`src/rtl/run_detect_ctrl_if.sv`:
```
// rtl/run_detect_ctrl_if.sv - word-in / count-out handshake bundle for run_detect_ctrl
interface run_detect_ctrl_if #(
  parameter int WIDTH = 16,
  parameter int CNT_W = 5
);
  logic             in_valid;
  logic             in_ready;
  logic [WIDTH-1:0] in_data;
  logic             out_valid;
  logic             out_ready;
  logic [CNT_W-1:0] match_count;

  modport master (
    output in_valid, in_data, out_ready,
    input  in_ready, out_valid, match_count
  );

  modport slave (
    input  in_valid, in_data, out_ready,
    output in_ready, out_valid, match_count
  );
endinterface

```
`src/rtl/run_detect_ctrl.sv`:
```
// rtl/run_detect_ctrl.sv - serialises words MSB-first into a run detector and reports z-high counts
// Optional RUN_DETECT_CARRY_RUN_EN: the run survives word boundaries instead of being cleared on accept.
module run_detect_ctrl #(
  parameter int WIDTH   = 16,
  parameter int RUN_LEN = 4,
  parameter int CNT_W   = 5
) (
  input  logic                clk,
  input  logic                reset,
  run_detect_ctrl_if.slave    bus,
  output logic                busy,
  output logic                cur_bit,
  output logic                z
);

  localparam int IDX_W = (WIDTH > 1) ? $clog2(WIDTH) : 1;
  localparam int RL_W  = $clog2(RUN_LEN + 1);
  localparam logic [RL_W-1:0]  RUN_MAX = RL_W'(RUN_LEN);
  localparam logic [RL_W-1:0]  RUN_ONE = RL_W'(1);
  localparam logic [CNT_W-1:0] CNT_MAX = '1;

  typedef enum logic [1:0] {
    IDLE   = 2'd0,
    SHIFT  = 2'd1,
    REPORT = 2'd2
  } state_t;

  state_t           state;
  state_t           state_next;
  logic [WIDTH-1:0] word;
  logic [IDX_W-1:0] idx;
  logic [RL_W-1:0]  run_len;
  logic [RL_W-1:0]  run_next;
  logic             last_bit;
  logic [CNT_W-1:0] count;
  logic             accept;

  always_ff @(posedge clk or posedge reset) begin
    if (reset) begin
      state <= IDLE;
    end else begin
      state <= state_next;
    end
  end

  always_comb begin
    state_next   = state;
    bus.in_ready = 1'b0;
    bus.out_valid = 1'b0;
    busy         = 1'b0;
    accept       = 1'b0;
    case (state)
      IDLE: begin
        bus.in_ready = 1'b1;
        if (bus.in_valid) begin
          accept     = 1'b1;
          state_next = SHIFT;
        end
      end
      SHIFT: begin
        busy = 1'b1;
        if (idx == '0) begin
          state_next = REPORT;
        end
      end
      REPORT: begin
        busy          = 1'b1;
        bus.out_valid = 1'b1;
        if (bus.out_ready) begin
          state_next = IDLE;
        end
      end
      default: state_next = IDLE;
    endcase
  end

  // z reflects the run including the bit on w this cycle, so it is taken from run_next.
  always_comb begin
    cur_bit = (state == SHIFT) ? word[idx] : 1'b0;
    if (run_len == '0 || cur_bit != last_bit) begin
      run_next = RUN_ONE;
    end else if (run_len == RUN_MAX) begin
      run_next = RUN_MAX;
    end else begin
      run_next = run_len + 1'b1;
    end
    z = (state == SHIFT) && (run_next == RUN_MAX);
  end

  always_ff @(posedge clk or posedge reset) begin
    if (reset) begin
      word     <= '0;
      idx      <= '0;
      run_len  <= '0;
      last_bit <= 1'b0;
      count    <= '0;
    end else if (accept) begin
      word  <= bus.in_data;
      idx   <= IDX_W'(WIDTH - 1);
      count <= '0;
`ifndef RUN_DETECT_CARRY_RUN_EN
      run_len  <= '0;
      last_bit <= 1'b0;
`endif
    end else if (state == SHIFT) begin
      run_len  <= run_next;
      last_bit <= cur_bit;
      idx      <= idx - 1'b1;
      if (z && count != CNT_MAX) begin
        count <= count + 1'b1;
      end
    end
  end

  assign bus.match_count = count;

endmodule

```
`src/flat_wrapper.sv`:
```
// flat-port wrapper written by rule: the top's interface ports become plain ports
module run_detect_ctrl_flat 
#(
  parameter int WIDTH   = 16,
  parameter int RUN_LEN = 4,
  parameter int CNT_W   = 5
)
  (clk, reset, busy, cur_bit, z, bus_in_valid, bus_in_data, bus_out_ready, bus_in_ready, bus_out_valid, bus_match_count);
  run_detect_ctrl_if #(.WIDTH(WIDTH), .CNT_W(CNT_W)) bus_i ();
  input  logic clk;
  input  logic reset;
  output logic busy;
  output logic cur_bit;
  output logic z;
  input wire logic [$bits(bus_i.in_valid)-1:0] bus_in_valid;
  input wire logic [$bits(bus_i.in_data)-1:0] bus_in_data;
  input wire logic [$bits(bus_i.out_ready)-1:0] bus_out_ready;
  output wire logic [$bits(bus_i.in_ready)-1:0] bus_in_ready;
  output wire logic [$bits(bus_i.out_valid)-1:0] bus_out_valid;
  output wire logic [$bits(bus_i.match_count)-1:0] bus_match_count;
  assign bus_i.in_valid = bus_in_valid;
  assign bus_i.in_data = bus_in_data;
  assign bus_i.out_ready = bus_out_ready;
  assign bus_in_ready = bus_i.in_ready;
  assign bus_out_valid = bus_i.out_valid;
  assign bus_match_count = bus_i.match_count;
  run_detect_ctrl #(.WIDTH(WIDTH), .RUN_LEN(RUN_LEN), .CNT_W(CNT_W)) u_core (.clk(clk), .reset(reset), .bus(bus_i), .busy(busy), .cur_bit(cur_bit), .z(z));
endmodule
```
`config.mk`:
```
export PLATFORM = asap7
export DESIGN_NAME = run_detect_ctrl_flat
export DESIGN_NICKNAME = d
export VERILOG_FILES = /design/src/rtl/run_detect_ctrl_if.sv /design/src/rtl/run_detect_ctrl.sv /design/src/flat_wrapper.sv
export SDC_FILE = /design/constraint.sdc
export NUM_CORES = 1
export LEC_CHECK = 0
export ABC_AREA = 1
export BUFFER_PORTS_ARGS = -buffer_cell BUFx4_ASAP7_75t_R
export CORE_MARGIN = 1.5
export CORE_UTILIZATION = 50
export CORNER = BC
export CTS_BUF_LIST = BUFx16f_ASAP7_75t_R
export DETAILED_ROUTE_END_ITERATION = 12
export PLACE_DENSITY = 0.72
export RECOVER_POWER = 25
export SYNTH_ARGS = -nofsm -noshare
export SYNTH_HDL_FRONTEND = slang
export SYNTH_SLANG_ARGS = --single-unit
```
`constraint.sdc`:
```
# times in ps, capacitances in fF
create_clock -name clk -period 280 [get_ports clk]
set_clock_uncertainty 10 [all_clocks]
set_input_delay 0 -clock clk [delete_from_list [all_inputs] [get_ports clk]]
set_output_delay 0 -clock clk [all_outputs]
set_load 1 [all_outputs]
```
After elaboration in Yosys (flattened, before gate mapping)
Index checks and enable logic that the tools add are counted.
{ "word_totals": {"reg_bits": 31, "latch_bits": 0, "ramBits": 0, "mem_bits_ro": 0, "in_bits": 20, "out_inout_bits": 10, "n_memories": 0} }
{ "op_classes": {"addsub": 3, "multipliers": 0, "n_div": 0, "order_cmp": 1, "eq_ne": 9, "shifts": 0, "mux": 23, "bitwise_logic": 0, "n_reduce_logical": 11} }
{ "op_table": {"columns": ["operator", "count"], "rows": [
  ["5-bit two-way mux", 3],
  ["3-bit two-way mux", 4],
  ["1-bit two-way mux", 9],
  ["4-bit two-way mux", 2],
  ["3-bit equality test (second input constant)", 2],
  ["2-bit two-way mux", 3],
  ["2-bit one-hot mux with 3 select lines", 1],
  ["5-bit by 1-bit adder with 5-bit output (second input constant)", 1],
  ["4-bit by 5-bit < comparator with 1-bit output (second input constant)", 1],
  ["5-bit inequality test (second input constant)", 1],
  ["1-bit binary-select mux with 4-bit select", 1],
  ["4-bit logical NOT", 1],
  ["2-bit inequality test (second input constant)", 2],
  ["2-bit nonzero test", 2],
  ["4-bit by 1-bit subtractor with 4-bit output (second input constant)", 1],
  ["3-bit by 1-bit adder with 3-bit output (second input constant)", 1],
  ["3-bit logical NOT", 1],
  ["3-bit AND reduction", 1],
  ["2-bit by 1-bit equality test with 1-bit output (second input constant)", 1],
  ["2-bit equality test (second input constant)", 1],
  ["1-bit logical AND", 2],
  ["2-bit logical NOT", 1],
  ["2-bit by 1-bit inequality test with 1-bit output (second input constant)", 1],
  ["2-bit AND reduction", 1],
  ["other kinds (3)", 3]
]} }

Logic depth before layout (Yosys ltp)
Gate-level depths: netlist (run 1).
{ "logic_depth": {"depth_word": 12, "mapped_depth": 14, "depth_no_buf": 12} }

Worst setup path after synthesis (run 1)
No wires, ideal clock.
{ "synth_path": {"path_kind": "register to register", "from": "register u_core.idx[0]", "to": "register u_core.count[0], in the netlist u_core.bus.match_count[0]", "arrival_time_ps": 215.4, "required_ps": 255.1, "setup_slack_ps": 39.7, "stages_incl_launch_ff": 15, "path_buffers": 2, "synth_period_minus_slack_ps": 240.3, "cell_sequence": "DFFASRHQNx1 -> BUFx6f -> INVx5 -> BUFx12f -> NAND2x2 -> NAND2x1 -> INVx1 -> OAI21x1 -> AOI21x1 -> OAI21x1 -> NAND2x1 -> AOI21x1 -> NAND2x2 -> AND2x2 -> NOR2x2"} }
{ "synth_between": {"elab_chain_len": 11} }
{ "synth_rtl": {"columns": ["element", "line", "rtl"], "rows": [
  ["from (decl)", "run_detect_ctrl.sv:31", "logic [IDX_W-1:0] idx;"],
  ["from (signal assigned)", "run_detect_ctrl.sv:99", "idx <= IDX_W'(WIDTH - 1);"],
  ["from (signal assigned)", "run_detect_ctrl.sv:108", "idx <= idx - 1'b1;"],
  ["1-bit binary-select mux with 4-bit select", "run_detect_ctrl.sv:79", "cur_bit = (state == SHIFT) ? word[idx] : 1'b0;"],
  ["1-bit two-way mux (implied by the code)", "run_detect_ctrl.sv:79", null],
  ["1-bit two-way mux", "run_detect_ctrl.sv:79", null],
  ["1-bit inequality test", "run_detect_ctrl.sv:80", "if (run_len == '0 || cur_bit != last_bit) begin"],
  ["1-bit logical OR", "run_detect_ctrl.sv:80", null],
  ["3-bit two-way mux", "run_detect_ctrl.sv:80", null],
  ["3-bit equality test", "run_detect_ctrl.sv:87", "z = (state == SHIFT) && (run_next == RUN_MAX);"],
  ["1-bit logical AND", "run_detect_ctrl.sv:87", null],
  ["via z", "flat_wrapper.sv:14", "output logic z;"],
  ["1-bit logical AND", "run_detect_ctrl.sv:109", "if (z && count != CNT_MAX) begin"],
  ["2-bit nonzero test (no line)", null, null],
  ["2-bit AND reduction (no line)", null, null],
  ["to (signal assigned)", "run_detect_ctrl.sv:110", "count <= count + 1'b1;"],
  ["to (decl)", "run_detect_ctrl.sv:35", "logic [CNT_W-1:0] count;"]
]} }
The timed path passes the listed nets, and every way through them passes these cells. The select of a mux whose other input is x is not followed.
A chain may end at the register's enable or synchronous reset.

Worst setup path after layout (run 1)
{ "layout_path": {"from": "register u_core.idx[0]", "to": "output z"} }
{ "layout_between": {"elab_chain_len": 8} }
{ "layout_rtl": {"columns": ["element", "line"], "rows": [
  ["1-bit binary-select mux with 4-bit select", "run_detect_ctrl.sv:79"],
  ["1-bit two-way mux (implied by the code)", "run_detect_ctrl.sv:79"],
  ["1-bit two-way mux", "run_detect_ctrl.sv:79"],
  ["1-bit inequality test", "run_detect_ctrl.sv:80"],
  ["1-bit logical OR", "run_detect_ctrl.sv:80"],
  ["3-bit two-way mux", "run_detect_ctrl.sv:80"],
  ["3-bit equality test", "run_detect_ctrl.sv:87"],
  ["1-bit logical AND", "run_detect_ctrl.sv:87"],
  ["to (decl)", "flat_wrapper.sv:14"]
]} }
No other way between the ends. The select of a mux whose other input is x is not followed.

==> reports/qor.txt, run 1 <==
Status - finished, final reports clean
Synth top cells by count - 32 x INVx1, 31 x DFFASRHQNx1, 27 x NOR2x1
WHS Endpoint - u_core.word[2]
Combinational power share - 0.519
P_sw - 0.491 mW
Die Ht - 10.5 um
CTS Sinks - 31
Sequential share of power - 0.289
Hold Crit Start - bus_in_data[2]
Hold Fails Final Rpt - 0
Nets - 328
Int Pwr - 0.717 mW
Clk slew on worst S/H paths - 7 ps
Top cells by area, synth - DFFASRHQNx1 41%, NOR2x1 8.3%, AOI21x1 8.2%, OAI21x1 6.6%, AO21x1 6.1%
Reg-to-reg slack, setup - 20 ps
Routed M3 length - 237 um
Drt via density - 5.56
Compound-Gate Fraction of Synth Area - 0.245
DR WL M4 - 37 um
Slew headroom - 0.416
Area of the multi-input gates - 14.0 um^2
Largest net degree at the start of global routing - 39
Num CTS Buffers - 5
Wire length on M2 - 188 um
Cells after Synth - 211
Hold Crit Depth - 4
Crit Path Max Fanout - 12
Core area - 54.7 um^2
Adder-Cell Fraction of Synth Area - 0
Max frequency - 3.80 GHz
Fraction of layout cells with a size suffix above 1 - 0.326
Most common cell in the netlist - INVx1
DRT Wirelength - 486 um
P&R area growth vs syn - 33.4%
Number of I/O pins - 30
Vias post-DR - 2008
Tot Pwr - 1.21 mW
Power per cell area - 31800 nW/um^2
Detailed Place HPWL - 365 um
Filler cells - 303
Die area - 111 um^2
Post_cts resized - 0
Mapped cell area - 28.5 um^2
Async SR Flop Fraction - 1.00
Worst reg2reg path depth - 12
Period utilisation layout - 0.940
RePlAce Congestion - 0.531
FP Rows - 27
Starting DRT DRC Count - 43
CTS H-tree depth - 2
Max VDD drop - 7620 uV
Max-Cap Viols - 0
Seq cells post-synth - 31
Storage cell area - 11.8 um^2
Avg Cell Area, Syn - 0.135 um^2
Worst Path Arrival - 253 ps
Crit Path Category - flop to output port
Postcts setup bufs - 0
Xor and xnor area share after synthesis - 0.0225
Synth Warn # - 1
Highest metal used - M5
Worst setup EP type - output port
Grt total ovfl - 0
Final setup vio count - 0
Root Buffer - BUFx16f
DRT Pass-1 Iters - 3
Reg-to-Reg Start - u_core.idx[0]
Worst-margin pin slew - 187 ps
Area share of the leading cell type in the synthesized netlist - 0.413
Port bufs - 29
ANT cells - 0
Distinct cells, synth - 26
Unrepaired setup endpoints after global routing - false
Main combinational cell family by area after synthesis - compound AO/OA/AOI/OAI gates
Later-pin clock latency in the skew report - 31 ps
Die W - 10.5 um
RR Endpoint - u_core.bus.match_count[3]
# DRC - 0
Static Leak - 19.4 nW
Hold WC Path Type - input port to flop
Post-DR wirelength/cell - 1.35 um
Total GRT Usage - 0.0606
Switching share of power - 0.406
Non-Filler Instances - 361
Leading area contributor after synthesis - DFFASRHQNx1
Max-slew violations - 0
Fin Hold WS - 1.43 ps
CTS tree - done
Sequential area share after synthesis - 0.413
Clock buffer depth - 2
CP required - 270 ps
Ys flop type - DFFASRHQNx1
Starting Density - 0.520
Post-synthesis simple-gate area fraction - 0.222
CP startpoint kind - flop
Clock power share - 0.192
Cell total after placement - 321
Post-cts hold buffer count - 34
Fin Setup TNS - 0 ps
Vias in the first global route - 1961
Min cycle time layout - 263 ps
Post-DRT Antenna Nets - 0
First-pass GRT wire length - 881 um
## per-stage QoR
step	utilization	setup slack (ps)	instance area (um^2)
floorplan	-	39.7	29.8
global placement	0.618	25.9	33.8
detailed placement	0.618	23.3	33.8
CTS	0.694	16.3	38.0
global route	0.694	6.99	38.0
finish	0.694	16.7	38.0
## placed cells by master, fill, tap and decap left out, types with 3 or more instances in the layout
master | synthesis | final
AND2x2 | 7 | 7
AND3x1 | 4 | 4
AO21x1 | 20 | 20
AO32x1 | 3 | 3
AOI21x1 | 20 | 20
BUFx16f | 0 | 5
BUFx2 | 5 | 34
BUFx3 | 1 | 6
BUFx4 | 0 | 29
DFFASRHQNx1 | 31 | 31
INVx1 | 32 | 33
NAND2x1 | 17 | 17
NAND2x2 | 4 | 4
NOR2x1 | 27 | 27
NOR2x2 | 3 | 3
OA21x2 | 4 | 4
OAI21x1 | 16 | 16
TIEHIx1 | 1 | 31
XOR2x2 | 4 | 4
## sequential cells by signal, indices dropped and copies added, names as in the netlist
name / flops
u_core.bus.match_count: 5
u_core.word: 16
u_core.state: 2
u_core.last_bit: 1
u_core.idx: 4
u_core.run_len: 3
## worst max path at each step
stage                        startpoint                         to  slack [ps]
after global routing      u_core.idx[0]                          z           7
after detailed placement  u_core.idx[0]  u_core.bus.match_count[0]          23
after floorplan           u_core.idx[0]  u_core.bus.match_count[0]          40
final                     u_core.idx[0]                          z          17
after CTS                 u_core.idx[0]                          z          16
after global placement    u_core.idx[0]  u_core.bus.match_count[0]          26
## routing by layer
metal,vias up,track usage
M1,829,-
M2,1068,0.134
M3,89,0.114
M4,22,0.0254
M5,0,0.0240
M6,0,0
M7,-,0
## layout make-up
cell class / count / share of cell area
clock buffer: 5 / 0.0423
clock inverter: 1 / 0.00115
inverter: 34 / 0.0411
multi-input combinational: 135 / 0.368
sequential: 31 / 0.310
tap: 54 / 0.0415
tie: 31 / 0.0357
timing repair buffer: 70 / 0.161
## kinds of logic (layout without fill, tap and decap cells)
family                 Yosys count  after routing
XOR/XNOR                         4              4
AO/OA/AOI/OAI                   65             65
flip-flops                      31             31
AND/OR/NAND/NOR                 66             66
buffers and inverters           44            110
other                            1             31
## power by group through the flow
stage | registers (mW) | logic (mW) | clock network (mW)
2_1_floorplan | 0.335 | 0.565 | 0
3_3_place_gp | 0.351 | 0.615 | 0
3_5_place_dp | 0.352 | 0.617 | 0
4_1_cts | 0.350 | 0.629 | 0.233
5_1_grt | 0.355 | 0.660 | 0.241
6_report | 0.350 | 0.627 | 0.231
## worst max-delay path: stages, from the launching register on
cell and delay (ps):
DFFASRHQNx1 53, BUFx3 30, NOR2x1 15, INVx1 11, AOI21x1 8, OAI21x1 11
AOI21x1 11, OAI21x1 11, NAND2x1 10, AOI21x1 29, BUFx4 29
No activity file was read; power rests on OpenSTA's default activity.
==> inputs of run 2 (changes only) <==
Settings changed: SETUP_SLACK_MARGIN from default to 40.0.
==> reports/qor.txt, run 2 (same netlist as run 1, synthesis figures left out) <==
Vias post-DR - 2087 (+3.9%)
Slew headroom - 0.400 (-0.0163)
CP startpoint kind - flop
Min cycle time layout - 241 ps (-22.6 ps)
Reg-to-Reg Start - u_core.idx[0]
Post-DRT Antenna Nets - 0 (unchanged)
Grt total ovfl - 0 (unchanged)
Drt via density - 5.70 (+2.5%)
First-pass GRT wire length - 884 um (+0.34%)
Nets - 331 (+0.91%)
Die Ht - 10.5 um (unchanged)
Fraction of layout cells with a size suffix above 1 - 0.340 (+0.0140)
Starting Density - 0.520 (unchanged)
Max VDD drop - 7370 uV (-3.2%)
Largest reg by FF count - u_core.word
Unrepaired setup endpoints after global routing - true
Power per cell area - 32300 nW/um^2 (+1.4%)
Max-slew violations - 0 (unchanged)
Most frequent cells in the layout - 35 x BUFx2, 32 x INVx1, 31 x DFFASRHQNx1, 31 x TIEHIx1, 28 x BUFx4
DRT Pass-1 Iters - 3 (unchanged)
Tot Pwr - 1.25 mW (+3.2%)
Number of I/O pins - 30 (unchanged)
Static Leak - 20.0 nW (+3.1%)
Max frequency - 4.15 GHz (+9.4%)
Die W - 10.5 um (unchanged)
Fin Setup TNS - 0 ps (unchanged)
CTS H-tree depth - 2 (unchanged)
# DRC - 0 (unchanged)
CP required - 286 ps (+16 ps)
Status - finished, final reports clean
Root Buffer - BUFx16f
Hold Crit Start - bus_in_data[2]
Die area - 111 um^2 (unchanged)
Hold Fails Final Rpt - 0 (unchanged)
CTS tree - done
Crit Path Max Fanout - 11 (-1)
Starting DRT DRC Count - 36 (-16%)
Total GRT Usage - 0.0608 (+0.000203)
Crit Path Category - flop to flop
Clk slew on worst S/H paths - 8 ps (about the same)
Clock buffer depth - 2 (unchanged)
Worst Setup SP - u_core.idx[0]
Period utilisation layout - 0.860 (-0.0806)
P&R area growth vs syn - 35.6%
Num CTS Buffers - 5 (unchanged)
Max reg flops - 16 (unchanged)
Final setup vio count - 0 (unchanged)
Later-pin clock latency in the skew report - 31 ps (about the same)
Worst path top cell family by delay - compound AO/OA/AOI/OAI gates
Fin Hold WS - 0.990 ps (-0.436 ps)
Critical path cell sequence - BUFx6f, INVx6, NAND2x1, NAND2x1, AOI21x1, OAI21x1, AOI21x1, NAND2x2, AOI21x1, NAND2x2, NAND2x1, OAI21x1
Vias in the first global route - 1941 (-1.0%)
DRT Wirelength - 520 um (+7.0%)
Max-Cap Viols - 0 (unchanged)
Filler cells - 302 (-0.33%)
CTS Sinks - 31 (unchanged)
RePlAce Congestion - 0.530 (-0.21%)
Detailed Place HPWL - 356 um (-2.3%)
Hold WC Path Type - input port to flop
Worst setup EP type - flop
CP max stage cell - DFFASRHQNx1
Port bufs - 29 (unchanged)
ANT cells - 0 (unchanged)
FP Rows - 27 (unchanged)
Most common cell after layout, fill and taps aside - BUFx2
Post-DR wirelength/cell - 1.42 um (+5.5%)
Worst path max stage delay - 44 ps (-9 ps)
Worst Path Arrival - 247 ps (-6 ps)
Largest net degree at the start of global routing - 39 (unchanged)
Core area - 54.7 um^2 (unchanged)
Worst-margin pin slew - 192 ps (+5.21 ps)
CP bufs+invs - 2 (-1)
-- run 2: cell types whose count changed in the layout (fill, tap and decap cells not counted) --
cell / before / now
INVx2: 1 / 4
BUFx12f: 0 / 1
BUFx2: 34 / 35
BUFx4: 29 / 28
BUFx4f: 0 / 1
BUFx6f: 1 / 2
INVx1: 33 / 32
INVx5: 1 / 0
INVx6: 0 / 1
-- run 2: per-stage QoR --
step,setup WS (ps),utilization,cells,cell area (um^2)
4_1_cts,41.0,0.703,366,38.5
6_report,39.3,0.705,366,38.6
5_1_grt,29.8,0.705,366,38.6
3_5_place_dp,19.8,0.615,319,33.7
2_1_floorplan,42.0,-,241,29.8
3_3_place_gp,23.7,0.615,319,33.7
-- run 2: area by class of cell --
type / count / area (um^2) / share of cell area
clock buffer: 5 / 1.60 / 0.0416
inverter: 34 / 1.59 / 0.0412
clock inverter: 3 / 0.160 / 0.00416
timing repair buffer: 73 / 6.60 / 0.171
tie: 31 / 1.36 / 0.0351
sequential: 31 / 11.8 / 0.304
tap: 54 / 1.57 / 0.0408
multi-input combinational: 135 / 14.0 / 0.362
-- run 2: what timing repair did --
| action | in CTS | in global routing |
|---|---|---|
| setup buffers | 4 | 0 |
| hold endpoints to repair | 17 | 0 |
| hold buffers | 34 | 0 |
| gates resized for setup | 5 | 2 |
| pin swaps | 1 | 2 |
| setup endpoints to repair | 6 | 5 |
| gates cloned | 1 | 0 |
-- run 2: layer usage --
layer / global-route usage / share of wire / wire length [um] / up-vias
M3: 0.118 / 0.50 / 259 / 81
M1: - / - / - / 837
M5: 0.0221 / 0.040 / 21 / 0
M6: 0 / 0 / 0 / 0
M4: 0.0221 / 0.071 / 37 / 21
M2: 0.134 / 0.39 / 202 / 1148
M7: 0 / 0 / 0 / -
-- run 2: worst register-to-register path: cells and delay by family, from the launching register on --
family | cells | stage delay, ps
buf+inv | 2 | 32
flops | 1 | 44
simple gates | 5 | 68
compound gates | 5 | 72
-- run 2: power breakdown --
part / internal, mW / switching, mW
sequential: 0.262 / 0.0772
combinational: 0.312 / 0.355
clock: 0.165 / 0.0749
total: 0.739 / 0.507
-- run 2: path summary, 6_finish.rpt --
path,cells past startpoint,slack [ps],endpoint
min,4,1,u_core.word[2]
max in group asynchronous,2,217,u_core.word[6]
min reg2reg,1,29,u_core.bus.match_count[2]
max reg2reg,12,39,u_core.bus.match_count[1]
max,12,39,u_core.bus.match_count[1]
min in group asynchronous,2,15,u_core.last_bit
==> inputs of run 3 (changes only) <==
Settings changed: ABC_AREA 1 to default, PLACE_DENSITY 0.72 to 0.73.
==> reports/qor.txt, run 3 <==
Status - finished, final reports clean
Core area - 47.7 um^2 (-13%)
Most common cell after layout, fill and taps aside - BUFx2
Async SR Flop Fraction - 1.00 (unchanged)
Avg Cell Area, Syn - 0.143 um^2 (+5.9%)
Critical path cell sequence - BUFx3, NAND2x1, OA21x2, OA222x2, AO22x2, XNOR2x2, BUFx6f, AND4x1, AO21x2
Hold WC Path Type - input port to flop
Crit Path Max Fanout - 8 (-3)
Fin Setup TNS - 0 ps (unchanged)
Die W - 10.1 um (-4.3%)
Power per cell area - 33700 nW/um^2 (+4.3%)
Fin Hold WS - 3.36 ps (+2.37 ps)
Most frequent cells in the layout - 34 x BUFx2, 31 x DFFASRHQNx1, 31 x TIEHIx1
Reg-to-Reg Start - u_core.idx[0]
Worst path max stage delay - 44 ps (about the same)
Fraction of layout cells with a size suffix above 1 - 0.504 (+0.164)
Starting Density - 0.527 (+0.00662)
Sequential area share after synthesis - 0.467 (+0.0543)
CTS tree - done
Crit Path Category - flop to flop
Die Ht - 10.1 um (-4.3%)
DR WL M4 - 45 um (+22%)
Seq cells post-synth - 31 (unchanged)
Nets - 299 (-9.7%)
Largest net degree at the start of global routing - 32 (-18%)
Mapped cell area - 25.2 um^2 (-12%)
Num CTS Buffers - 5 (unchanged)
RePlAce Congestion - 0.538 (+1.4%)
Worst Setup SP - u_core.idx[0]
Total GRT Usage - 0.0637 (+0.00285)
Post-DRT Antenna Nets - 0 (unchanged)
FP Rows - 25 (-7.4%)
# DRC - 0 (unchanged)
Int Pwr - 0.801 mW (+8.4%)
Area share of the leading cell type in the synthesized netlist - 0.467 (+0.0543)
Switching share of power - 0.325 (-0.0818)
Synth top cells by count - 31 x DFFASRHQNx1, 28 x INVx1, 26 x OA21x2
Number of I/O pins - 30 (unchanged)
CP max stage cell - DFFASRHQNx1
Combinational power share - 0.530 (-0.005)
CP bufs+invs - 2 (unchanged)
Detailed Place HPWL - 343 um (-3.9%)
Worst-margin pin slew - 186 ps (-5.76 ps)
Worst path top cell family by delay - compound AO/OA/AOI/OAI gates
CTS Sinks - 31 (unchanged)
Final worst slack - 38.4 ps (-0.842 ps)
Clock power share - 0.195 (+0.002)
Wire length on M2 - 182 um (-9.9%)
Cells after Synth - 176 (-17%)
Drt via density - 5.83 (+2.2%)
DRT Pass-1 Iters - 4 (+1)
Slew headroom - 0.418 (+0.0180)
Largest reg by FF count - u_core.word
Most common cell in the netlist - DFFASRHQNx1
P&R area growth vs syn - 40.1%
Worst Path Arrival - 248 ps (about the same)
Unrepaired setup endpoints after global routing - true
Port bufs - 29 (unchanged)
CTS H-tree depth - 2 (unchanged)
Root Buffer - BUFx16f
CP startpoint kind - flop
First-pass GRT wire length - 826 um (-6.6%)
Routed M3 length - 242 um (-6.6%)
Later-pin clock latency in the skew report - 31 ps (about the same)
ANT cells - 0 (unchanged)
Worst setup EP type - flop
Grt total ovfl - 0 (unchanged)
Starting DRT DRC Count - 34 (-5.6%)
Die area - 102 um^2 (-8.4%)
Post-DR wirelength/cell - 1.49 um (+4.9%)
Max frequency - 4.14 GHz (-0.35%)
Max-slew violations - 0 (unchanged)
CP required - 286 ps (about the same)
Ys flop type - DFFASRHQNx1
Synth Warn # - 1 (unchanged)
Leading area contributor after synthesis - DFFASRHQNx1
Max VDD drop - 7480 uV (+1.4%)
Top cells by area, synth - DFFASRHQNx1 47%, OA21x2 11%, NAND2x1 8.3%, INVx1 4.9%, OR2x2 4.5%
Min cycle time layout - 242 ps (+0.842 ps)
Vias post-DR - 1912 (-8.4%)
Hold Crit Start - bus_in_data[7]
Distinct cells, synth - 27 (+3.8%)
Vias in the first global route - 1857 (-4.3%)
Place WS - 39.6 ps (+19.9 ps)
DRT Wirelength - 489 um (-6.0%)
P_sw - 0.386 mW (-24%)
Static Leak - 19.6 nW (-1.8%)
Hold Fails Final Rpt - 0 (unchanged)
Max reg flops - 16 (unchanged)
Filler cells - 248 (-18%)
Period utilisation layout - 0.863 (+0.00301)
Clk slew on worst S/H paths - 8 ps (about the same)
Final setup vio count - 0 (unchanged)
Clock buffer depth - 2 (unchanged)
Sequential share of power - 0.275 (+0.002)
Max-Cap Viols - 0 (unchanged)
## run 3: power by group through the flow
| stage | registers, mW | clock network [mW] | logic (mW) |
|---|---|---|---|
| final | 0.326 | 0.231 | 0.629 |
| after global routing | 0.331 | 0.238 | 0.655 |
| after CTS | 0.327 | 0.233 | 0.629 |
| after detailed placement | 0.332 | 0 | 0.543 |
| after global placement | 0.330 | 0 | 0.537 |
| after floorplan | 0.319 | 0 | 0.496 |
## run 3: logic make-up (layout without fill, tap and decap cells)
kind of cell,Yosys count,in the layout,share of synthesized area
flip-flops,31,31,0.467
AND/OR/NAND/NOR,57,57,0.206
buffers and inverters,35,107,0.0841
other,1,31,0.00174
AO/OA/AOI/OAI,45,45,0.197
XOR/XNOR,7,7,0.0446
## run 3: through the flow
| stage | power, mW | util | instances | instance area [um^2] |
|---|---|---|---|---|
| global route | 1.22 | 0.738 | 328 | 35.2 |
| global placement | 0.867 | 0.634 | 281 | 30.3 |
| CTS | 1.19 | 0.738 | 328 | 35.2 |
| detailed placement | 0.875 | 0.634 | 281 | 30.3 |
| finish | 1.19 | 0.738 | 328 | 35.2 |
| floorplan | 0.815 | - | 206 | 26.5 |
## run 3: path summary, 6_finish.rpt
| path | to | slack (ps) | cells past startpoint |
|---|---|---|---|
| worst min-delay path | u_core.word[7] | 3 | 4 |
| min in group asynchronous | u_core.word[7] | 12 | 2 |
| worst max register to register | u_core.bus.match_count[2] | 38 | 9 |
| worst max-delay path | u_core.bus.match_count[2] | 38 | 9 |
| worst min register to register | u_core.last_bit | 40 | 2 |
| max in group asynchronous | u_core.word[5] | 219 | 2 |
## run 3: layout make-up
class,count,area [um^2],share of cell area
repair buffers,73,6.43,0.183
clock inverters,1,0.0437,0.00124
multi-input cells,109,11.4,0.322
flip-flops and latches,31,11.8,0.334
inverters,28,1.22,0.0348
well taps,50,1.46,0.0414
tie cells,31,1.36,0.0385
clock buffers,5,1.60,0.0455
## run 3: per-layer routing
metal  global-route usage  share of wire  vias up
M6                      0              0        0
M7                      0              0        -
M3                  0.126           0.49      102
M2                  0.139           0.37     1045
M1                      -              -      747
M4                 0.0254          0.092       18
M5                 0.0213          0.039        0
## run 3: what timing repair did
| item | in CTS | in global routing |
|---|---|---|
| pin swaps | 3 | 0 |
| hold buffers | 34 | 0 |
| setup buffers | 7 | 0 |
| endpoints found under the setup margin | 4 | 5 |
| endpoints found under the hold margin | 17 | 0 |
| gates resized for setup | 4 | 0 |
## run 3: worst min-delay path, stage by stage
cell,delay (ps)
BUFx2,10
BUFx4,17
BUFx2,13
OA21x2,16
